--- src/rtl/musa_if_pkg.sv ---
// musa_if_pkg: shared constants and state encoding for the MUSA fetch stage.
package musa_if_pkg;
    localparam logic [31:0] NOP_INSTR = 32'h0;
    localparam int IMEM_DEPTH_DEFAULT = 32;
    typedef enum logic {IF_RUN, IF_FAULT} if_state_t;
endpackage

--- src/rtl/instruction_fetch.sv ---
// instruction_fetch: PC owner and IF/ID bundle builder for a synchronous-read instruction memory.
module instruction_fetch
    import musa_if_pkg::*;
#(
    parameter logic [31:0] RESET_PC = 32'd0,
    parameter int IMEM_DEPTH = IMEM_DEPTH_DEFAULT
) (
    input  logic        clock,
    input  logic        reset,
    input  logic        stall,
    input  logic        redirect,
    input  logic [31:0] redirect_pc,
    output logic [31:0] imem_address,
    input  logic [31:0] imem_data,
    output logic [31:0] if_id_instr,
    output logic [31:0] if_id_pc,
    output logic [31:0] if_id_pc_next,
    output logic        if_id_valid,
    output logic        fetch_fault
);
    localparam logic [31:0] DEPTH = 32'(IMEM_DEPTH);

    logic [31:0] fetch_pc;
    logic [31:0] inflight_pc;
    logic        inflight_valid;
    if_state_t   state;

    // Stalls and faults re-read the in-flight word so imem_data stays stable.
    always_comb begin
        imem_address = reset ? RESET_PC
                     : redirect ? redirect_pc
                     : (stall || state == IF_FAULT) ? inflight_pc
                     : fetch_pc;
    end

    always_comb begin
        if_id_valid   = inflight_valid && !redirect && state == IF_RUN;
        if_id_instr   = if_id_valid ? imem_data : NOP_INSTR;
        if_id_pc      = inflight_pc;
        if_id_pc_next = inflight_pc + 32'd1;
        fetch_fault   = state == IF_FAULT;
    end

    always_ff @(posedge clock) begin
        if (reset) begin
            fetch_pc       <= RESET_PC;
            inflight_pc    <= RESET_PC;
            inflight_valid <= 1'b0;
            state          <= IF_RUN;
        end else if (redirect) begin
            if (redirect_pc < DEPTH) begin
                inflight_pc    <= redirect_pc;
                inflight_valid <= 1'b1;
                fetch_pc       <= redirect_pc + 32'd1;
                state          <= IF_RUN;
            end else begin
                inflight_valid <= 1'b0;
                fetch_pc       <= redirect_pc;
                state          <= IF_FAULT;
            end
        end else if (!stall && state == IF_RUN) begin
            if (fetch_pc < DEPTH) begin
                inflight_pc    <= fetch_pc;
                inflight_valid <= 1'b1;
                fetch_pc       <= fetch_pc + 32'd1;
            end else begin
                inflight_valid <= 1'b0;
                state          <= IF_FAULT;
            end
        end
    end
endmodule

--- config.mk ---
export PLATFORM = asap7
export DESIGN_NAME = instruction_fetch
export DESIGN_NICKNAME = d
export VERILOG_FILES = /design/src/rtl/musa_if_pkg.sv /design/src/rtl/instruction_fetch.sv
export SDC_FILE = /design/constraint.sdc
export NUM_CORES = 1
export LEC_CHECK = 0
export ABC_AREA = 1
export BUFFER_PORTS_ARGS = -buffer_cell BUFx4_ASAP7_75t_R
export CORE_ASPECT_RATIO = 0.6
export CORE_UTILIZATION = 45
export CORNER = TC
export CTS_CLUSTER_SIZE = 40
export DETAILED_ROUTE_END_ITERATION = 8
export HOLD_SLACK_MARGIN = 12.0
export MAX_ROUTING_LAYER = M5
export PLACE_DENSITY_LB_ADDON = 0.05
export SETUP_SLACK_MARGIN = 5.0
export SKIP_LAST_GASP = 1
export SYNTH_ARGS = -nofsm -noshare
export SYNTH_HDL_FRONTEND = slang
export SYNTH_SLANG_ARGS = --single-unit
--- constraint.sdc ---
# times in ps, capacitances in fF
create_clock -name clock -period 297 [get_ports clock]
set_input_delay 29.7 -clock clock [delete_from_list [all_inputs] [get_ports clock]]
set_output_delay 29.7 -clock clock [all_outputs]
set_load 1 [all_outputs]
# [Word level (Yosys, flattened, before mapping)]
# Index checks and enable logic that the tools add are counted.
[op_classes] add_sub_neg=3 order_cmp=2 n_eq_ne=2 mux=20 bitwise=1 reduce_logical=11
[ops] operator="two-way mux 32 bit" count=12
[ops] operator="adder 32 x 1 -> 32 bit (second input constant)" count=3
[ops] operator="< comparator 32 x 6 -> 1 bit (second input constant)" count=2
[ops] operator="two-way mux 1 bit" count=8
[ops] operator="AND reduction 2 bit" count=2
[ops] operator="nonzero test 2 bit" count=2
[ops] operator="logical AND 1 bit" count=3
[ops] operator="AND reduction 3 bit" count=1
[ops] operator="zero test 1 bit" count=2
[ops] operator="!= test 2 x 1 -> 1 bit (second input constant)" count=1
[ops] operator="!= test 2 bit (second input constant)" count=1
[ops] operator="logical OR 1 bit" count=1
[ops] operator="NOT 1 bit" count=1
[totals] regBits=66 in_bits=68

# [Longest topological paths before layout]
# Gate-level depths: netlist of the first run.
[logic_depth] depth_word=4 depth_mapped=10 depth_no_buf=8

# [Least setup slack after synthesis of the first run]
# OpenSTA, ideal clock, no wires.
[synth_path] kind="register to output" from="register inflight_pc[0] (netlist: if_id_pc[0])" to="output if_id_pc_next[22]" arrival_ps=244.7 required_time_ps=267.3 slack_ps=22.6 path_stages_with_launch=8 n_path_buf=0 cell_sequence="DFFHQNx1 > NOR2x2 > AND3x2 > AND3x1 > NAND2x1 > NOR2x1 > AND2x2 > NOR2x1"
[synth_between] elab_chain_cells=1
[synth_rtl] element="from (decl)" line="instruction_fetch.sv:24" text="logic [31:0] inflight_pc;"
[synth_rtl] element="from (signal assigned)" line="instruction_fetch.sv:52" text="inflight_pc <= redirect_pc;"
[synth_rtl] element="from (signal assigned)" line="instruction_fetch.sv:63" text="inflight_pc <= fetch_pc;"
[synth_rtl] element="adder 32 x 1 -> 32 bit" line="instruction_fetch.sv:40" text="if_id_pc_next = inflight_pc + 32'd1;"
[synth_rtl] element="to (decl)" line="instruction_fetch.sv:17" text="output logic [31:0] if_id_pc_next,"
# No other way between the ends.

# [Final worst setup path of the first run]
[layout_path] from="register inflight_pc[0] (netlist: if_id_pc[0])" to="output if_id_pc_next[17]"
# Same word-level chain as after synthesis.

==> impl_metrics.ini, run 1 <==
[grt]
groute.usage.overall_pct = 14.4
overflow = 0
grt_pass1_vias = 6056
grt_first_pass_wirelength_um = 3180
grt_max_degree = 39

[pwr]
intPower_uw = 525
power_frac_comb_pct = 28.2
p_seq_share_pct = 38.7
max-vdd-ir-drop_uv = 3190
powerDensity_nw_per_um2 = 6550
swShare_pct = 27.3
power_switching_uw = 198
p_leak_uw = 0.132
clkPwrFrac_pct = 33.1
p_total_uw = 723

[detailed_routing]
first_pass_iters = 3
antenna_left = 0
wl_m2_um = 898
drt-total-wl_um = 2070
wl_m4_um = 237
vias = 6374
drtIter0Drc = 110
wl_m3_um = 866
wl_per_cell_um = 2.17
drc = 0
viasPerCell = 6.67

[synthesis]
postSynthCellCount = 641
ys_seq_area_share_pct = 25.8
synth_warnings = 1
synth_top_area_share_pct = 25.8
yosysUniqueCellTypes = 29
ys_ff_latch = 66
syn_avg_cell_area_um2 = 0.116
ys_top_cells_by_area = DFFHQNx1 (26%), NOR2x1 (11%), AND2x2 (9.7%)
syn_area_um2 = 74.6
syn_nets = 709
yosys.area.top_type = DFFHQNx1

[timing]
worstMarginPinSlew_ps = 130
setup_tns_ps = -920
fin_crit_sh_pct = 115
setup_viol = 47
rsz0062_at_grt = true
setup_slack_ps = -43.9
fin_skew_ps = 4.28
hold_viol = 0
clock.fmax_ghz = 2.93
slew_violations = 0
finalCriticalPeriod_ps = 341
max_slew_margin_pct = 59.5

[layout]
fin_area_um2 = 110
nets = 947
syn2layout_area_growth_pct = 48.1
layout-drive-gt1-share_pct = 56.5
antenna_cells = 0
post-route-util_pct = 68.5

[setup_path]
worstSetupPathType = reg -> out
crit_chain = NOR2x2, AND3x4, AND3x2, BUFx3, AND3x1, XOR2x2, BUFx4
slowest_delay_ps = 65
startpoint_type = flop
cpMaxStageDelayCell = DFFHQNx1
worstPathRequired_ps = 267
arrival_ps = 311
critPathBufInv = 2
crit_family = simple AND/OR/NAND/NOR gates
cp-end-kind = output pin
worst-path-max-fanout = 4

[clock_network]
root_buffer = BUFx4
cts_tree = built
cts_sinks = 66
cts_buffers = 9
cts_hold_buffers = 0
clockBufferDepth = 2
clk_pin_slew_worst_paths_ps = 24
clk_latency_ps = 63
htreeDepth = 3

[placement]
dpl_worst_slack_ps = 7.08
place_hpwl_um = 1560
gp_congestion = 0.637
port_buffers = 197
dpl_cell_area_um2 = 97.1

[hold_path]
hp-class = in -> reg

[floorplan]
fp.dieH_um = 12.0
die-area_um2 = 223
row_count = 36
die_w_um = 18.6
io_pins = 198
core-area_um2 = 161
start_util_pct = 46.3

[flow_run]
cap_viol_max_count = 0

[outcome]
violations = setup timing
outcome = complete, but fails checks
[final cells by class]
class / count / area [um^2]
clock buffers: 13 / 2.07
clock inverters: 2 / 0.146
fillers: 862 / 50.7
inverters: 80 / 3.79
multi-input cells: 453 / 51.2
flip-flops and latches: 66 / 19.3
well taps: 72 / 2.10
repair buffers: 269 / 31.8
[logic make-up after synthesis]
| logic type | count (synthesis) | share of synthesized area (%) |
|---|---|---|
| flops | 66 | 25.8 |
| xor+xnor | 29 | 6.24 |
| compound gates | 140 | 21.4 |
| buf+inv | 123 | 9.72 |
| simple gates | 283 | 36.9 |
[metrics by stage]
stage | cells | hold slack [ps]
after global routing | 955 | 12.3
final | 955 | 14.9
after floorplan | 641 | 55.0
after global placement | 906 | 66.5
after detailed placement | 906 | 67.9
after CTS | 953 | 13.4
[power by group through the flow]
stage	logic (uW)	registers, uW	clock network [uW]
3_5_place_dp	172	290	0
6_report	204	280	240
2_1_floorplan	109	290	0
4_1_cts	199	280	241
5_1_grt	212	280	250
3_3_place_gp	171	290	0
[routing by layer]
layer	vias up	part of all wire [%]	track usage [%]
M3	405	42	19.0
M7	-	0	-
M5	0	3.2	2.49
M2	3366	43	29.1
M4	93	11	3.76
M1	2510	-	-
M6	0	0	-
[Yosys cell counts, drive strengths merged]
library cell / n
AND2: 83
NOR3: 29
AND3: 23
OR3: 3
AO22: 1
XNOR2: 1
AOI21: 20
BUF: 43
OAI21: 14
AND4: 1
XOR2: 28
NAND3: 3
AOI22: 29
NAND2: 40
AOI211: 1
INV: 80
AO21: 14
DFFHQN: 66
OA21: 61
NOR2: 100
OR2: 1
[placed cells by master (no fill, tap or decap), types with 8 or more instances in the layout]
master | Yosys | final
BUFx4 | 0 | 130
AND3x1 | 21 | 14
AOI21x1 | 20 | 20
BUFx12f | 1 | 8
BUFx4f | 0 | 12
INVx1 | 71 | 65
AO21x1 | 14 | 13
DFFHQNx1 | 66 | 65
OA21x2 | 61 | 61
AND2x2 | 83 | 51
XOR2x2 | 28 | 28
AOI22x1 | 29 | 29
BUFx3 | 3 | 46
NOR2x1 | 97 | 94
AND2x4 | 0 | 32
NOR3x1 | 29 | 29
INVx2 | 7 | 12
OAI21x1 | 14 | 14
NAND2x1 | 37 | 33
BUFx6f | 3 | 82
[final timing paths]
kind | slack [ps] | endpoint | depth (start not counted) | startpoint
max | -44 | if_id_pc_next[17] | 7 | if_id_pc[0]
min | 15 | fetch_pc[8] | 3 | redirect_pc[8]
max reg2reg | 17 | if_id_pc[3] | 9 | fetch_pc[21]
min reg2reg | 69 | if_id_pc[30] | 1 | if_id_pc[30]
[worst min-delay path: cells and delay by family]
family | cells | cell delay [ps]
and+or+nand+nor | 1 | 20
buffers and inverters | 1 | 22
AOI/OAI and AO/OA | 1 | 22
[state kept, by name (all words and copies together), names as in the netlist]
signal	flops
fetch_pc	32
if_id_pc	32
fetch_fault	1
inflight_valid	1
[what timing repair did]
item | CTS | global route
setup endpoints to repair | 91 | 92
setup buffers | 23 | 7
hold endpoints to repair | 0 | 0
gates resized for setup | 194 | 54
pin swaps | 94 | 70
gates cloned | 9 | 0
Power figures use the tool's default switching activity.
==> run 2, diff against run 1 <==
==> constraint.sdc (replaced) <==
# times in ps, capacitances in fF
create_clock -name clock -period 410 [get_ports clock]
set_input_delay 41 -clock clock [delete_from_list [all_inputs] [get_ports clock]]
set_output_delay 41 -clock clock [all_outputs]
set_load 1 [all_outputs]
==> run 2 against run 1 <==
Against the previous run:
- sequential power fell by 27%
- largest cell class unchanged
- wire length decreased by 7.2%
- clock skew is 0.23 ps lower
- critical path depth increased by 1
- via count decreased by 5.3%
- sequential cell count unchanged
- register-to-register slack better by 85 ps
- the run now ends clean
- non-clock buffer count fell by 58
- largest power group unchanged
==> impl_metrics.ini, run 2 (synthesized netlist as in run 1, its figures left out) <==
[layout]
layout-drive-gt1-share_pct = 51.3
nets = 889
final_common_cell = BUFx4
layout_common_cells = BUFx4 (206), NOR2x1 (98), AND2x2 (83), INVx1 (70), DFFHQNx1 (63)
antenna_cells = 0
syn2layout_area_growth_pct = 29.5
post-route-util_pct = 60.0
fin_area_um2 = 96.6

[timing]
hold_viol = 0
slew_violations = 0
setup_tns_ps = 0
finalCriticalPeriod_ps = 390
fin_crit_sh_pct = 95.2
fin_skew_ps = 4.05
rsz0062_at_grt = false
hold_slack_ps = 26.0
worstMarginPinSlew_ps = 192
setup_viol = 0
max_slew_margin_pct = 40.0
clock.fmax_ghz = 2.56

[pwr]
p_total_uw = 469
powerDensity_nw_per_um2 = 4860
p_leak_uw = 0.101
max-vdd-ir-drop_uv = 2090

[clock_network]
clk_pin_slew_worst_paths_ps = 22
clk_latency_ps = 63
cts_sinks = 66
clockBufferDepth = 2
htreeDepth = 3
cts_tree = built
cts_buffers = 9
root_buffer = BUFx4
cts_hold_buffers = 0

[setup_path]
worstReg2RegStart = fetch_pc[28]
rrSetupSlack_ps = 101
worst_r2r_endpoint = if_id_pc[4]
endpoint = if_id_pc_next[22]
worst-path-max-fanout = 4
worstSetupPathType = reg -> out
arrival_ps = 349
crit_start = if_id_pc[1]
cp-end-kind = output pin
startpoint_type = flop
worstPathRequired_ps = 369
ff2ff_path_depth = 9

[floorplan]
start_util_pct = 46.3
fp.dieH_um = 12.0
row_count = 36
die_w_um = 18.6
io_pins = 198
core-area_um2 = 161
die-area_um2 = 223

[grt]
grt_max_degree = 39
grt_pass1_vias = 5608
groute.usage.overall_pct = 13.3
top_usage_layer = M2
grt.m4_usage_pct = 3.67
m3_usage_pct = 17.1
grt_first_pass_wirelength_um = 2940
overflow = 0
m2_usage_pct = 27.0

[detailed_routing]
drt-total-wl_um = 1920
vias = 6038
drc = 0
antenna_left = 0
drtIter0Drc = 62
viasPerCell = 6.73
wl_per_cell_um = 2.14
first_pass_iters = 5

[placement]
dpl_cell_area_um2 = 94.4
gp_congestion = 0.618
port_buffers = 197
place_hpwl_um = 1530

[hold_path]
hp-class = in -> reg

[outcome]
outcome = finished clean

[flow_run]
cap_viol_max_count = 0
[run 2: per-layer routing]
layer	up-vias	share of wire, %	wire length (um)
M7	-	0	0
M6	0	0	0
M5	0	3.7	71
M4	93	11	206
M3	394	40	767
M2	3157	46	874
M1	2394	-	-
[run 2: worst min path at each step]
| stage | start | end | slack [ps] | depth (start not counted) |
|---|---|---|---|---|
| 2_1_floorplan | if_id_pc[26] | if_id_pc[26] | 63 | 1 |
| 3_3_place_gp | if_id_pc[31] | if_id_pc[31] | 66 | 1 |
| 3_5_place_dp | if_id_pc[31] | if_id_pc[31] | 67 | 1 |
| 4_1_cts | stall | fetch_fault | 24 | 4 |
| 5_1_grt | redirect_pc[9] | fetch_pc[9] | 23 | 3 |
| 6_report | stall | fetch_fault | 26 | 4 |
[run 2: power breakdown]
part           switching [uW]  internal [uW]  total [uW]
sequential               6.24            197         203
combinational            58.6           64.0         123
clock                    66.4           77.3         144
total                     131            338         469
[run 2: final cells by class]
class | instances | area (um^2)
Clock buffer | 15 | 1.79
Fill cell | 927 | 64.5
Inverter | 80 | 3.67
Multi-Input combinational cell | 453 | 48.2
Sequential cell | 66 | 19.3
Tap cell | 72 | 2.10
Timing Repair Buffer | 211 | 21.5
[run 2: worst max-delay path, stage by stage, from the launching register on]
cell and delay [ps]:
DFFHQNx2 73, NOR2x2 20, AND3x2 37, AND3x1 45, NAND2x2 23, NOR2x1 23
AND2x2 26, NOR2x1 11, BUFx4 26
[run 2: metrics by stage]
stage / std cells / setup slack, ps
floorplan: 641 / 124
global placement: 878 / 86.7
detailed placement: 878 / 78.7
CTS: 893 / 6.14
global route: 897 / 4.56
finish: 897 / 19.7
[run 2: repair_timing]
item	in CTS	in global routing
gates resized for setup	0	4
endpoints found under the setup margin	0	7
setup buffers	0	3
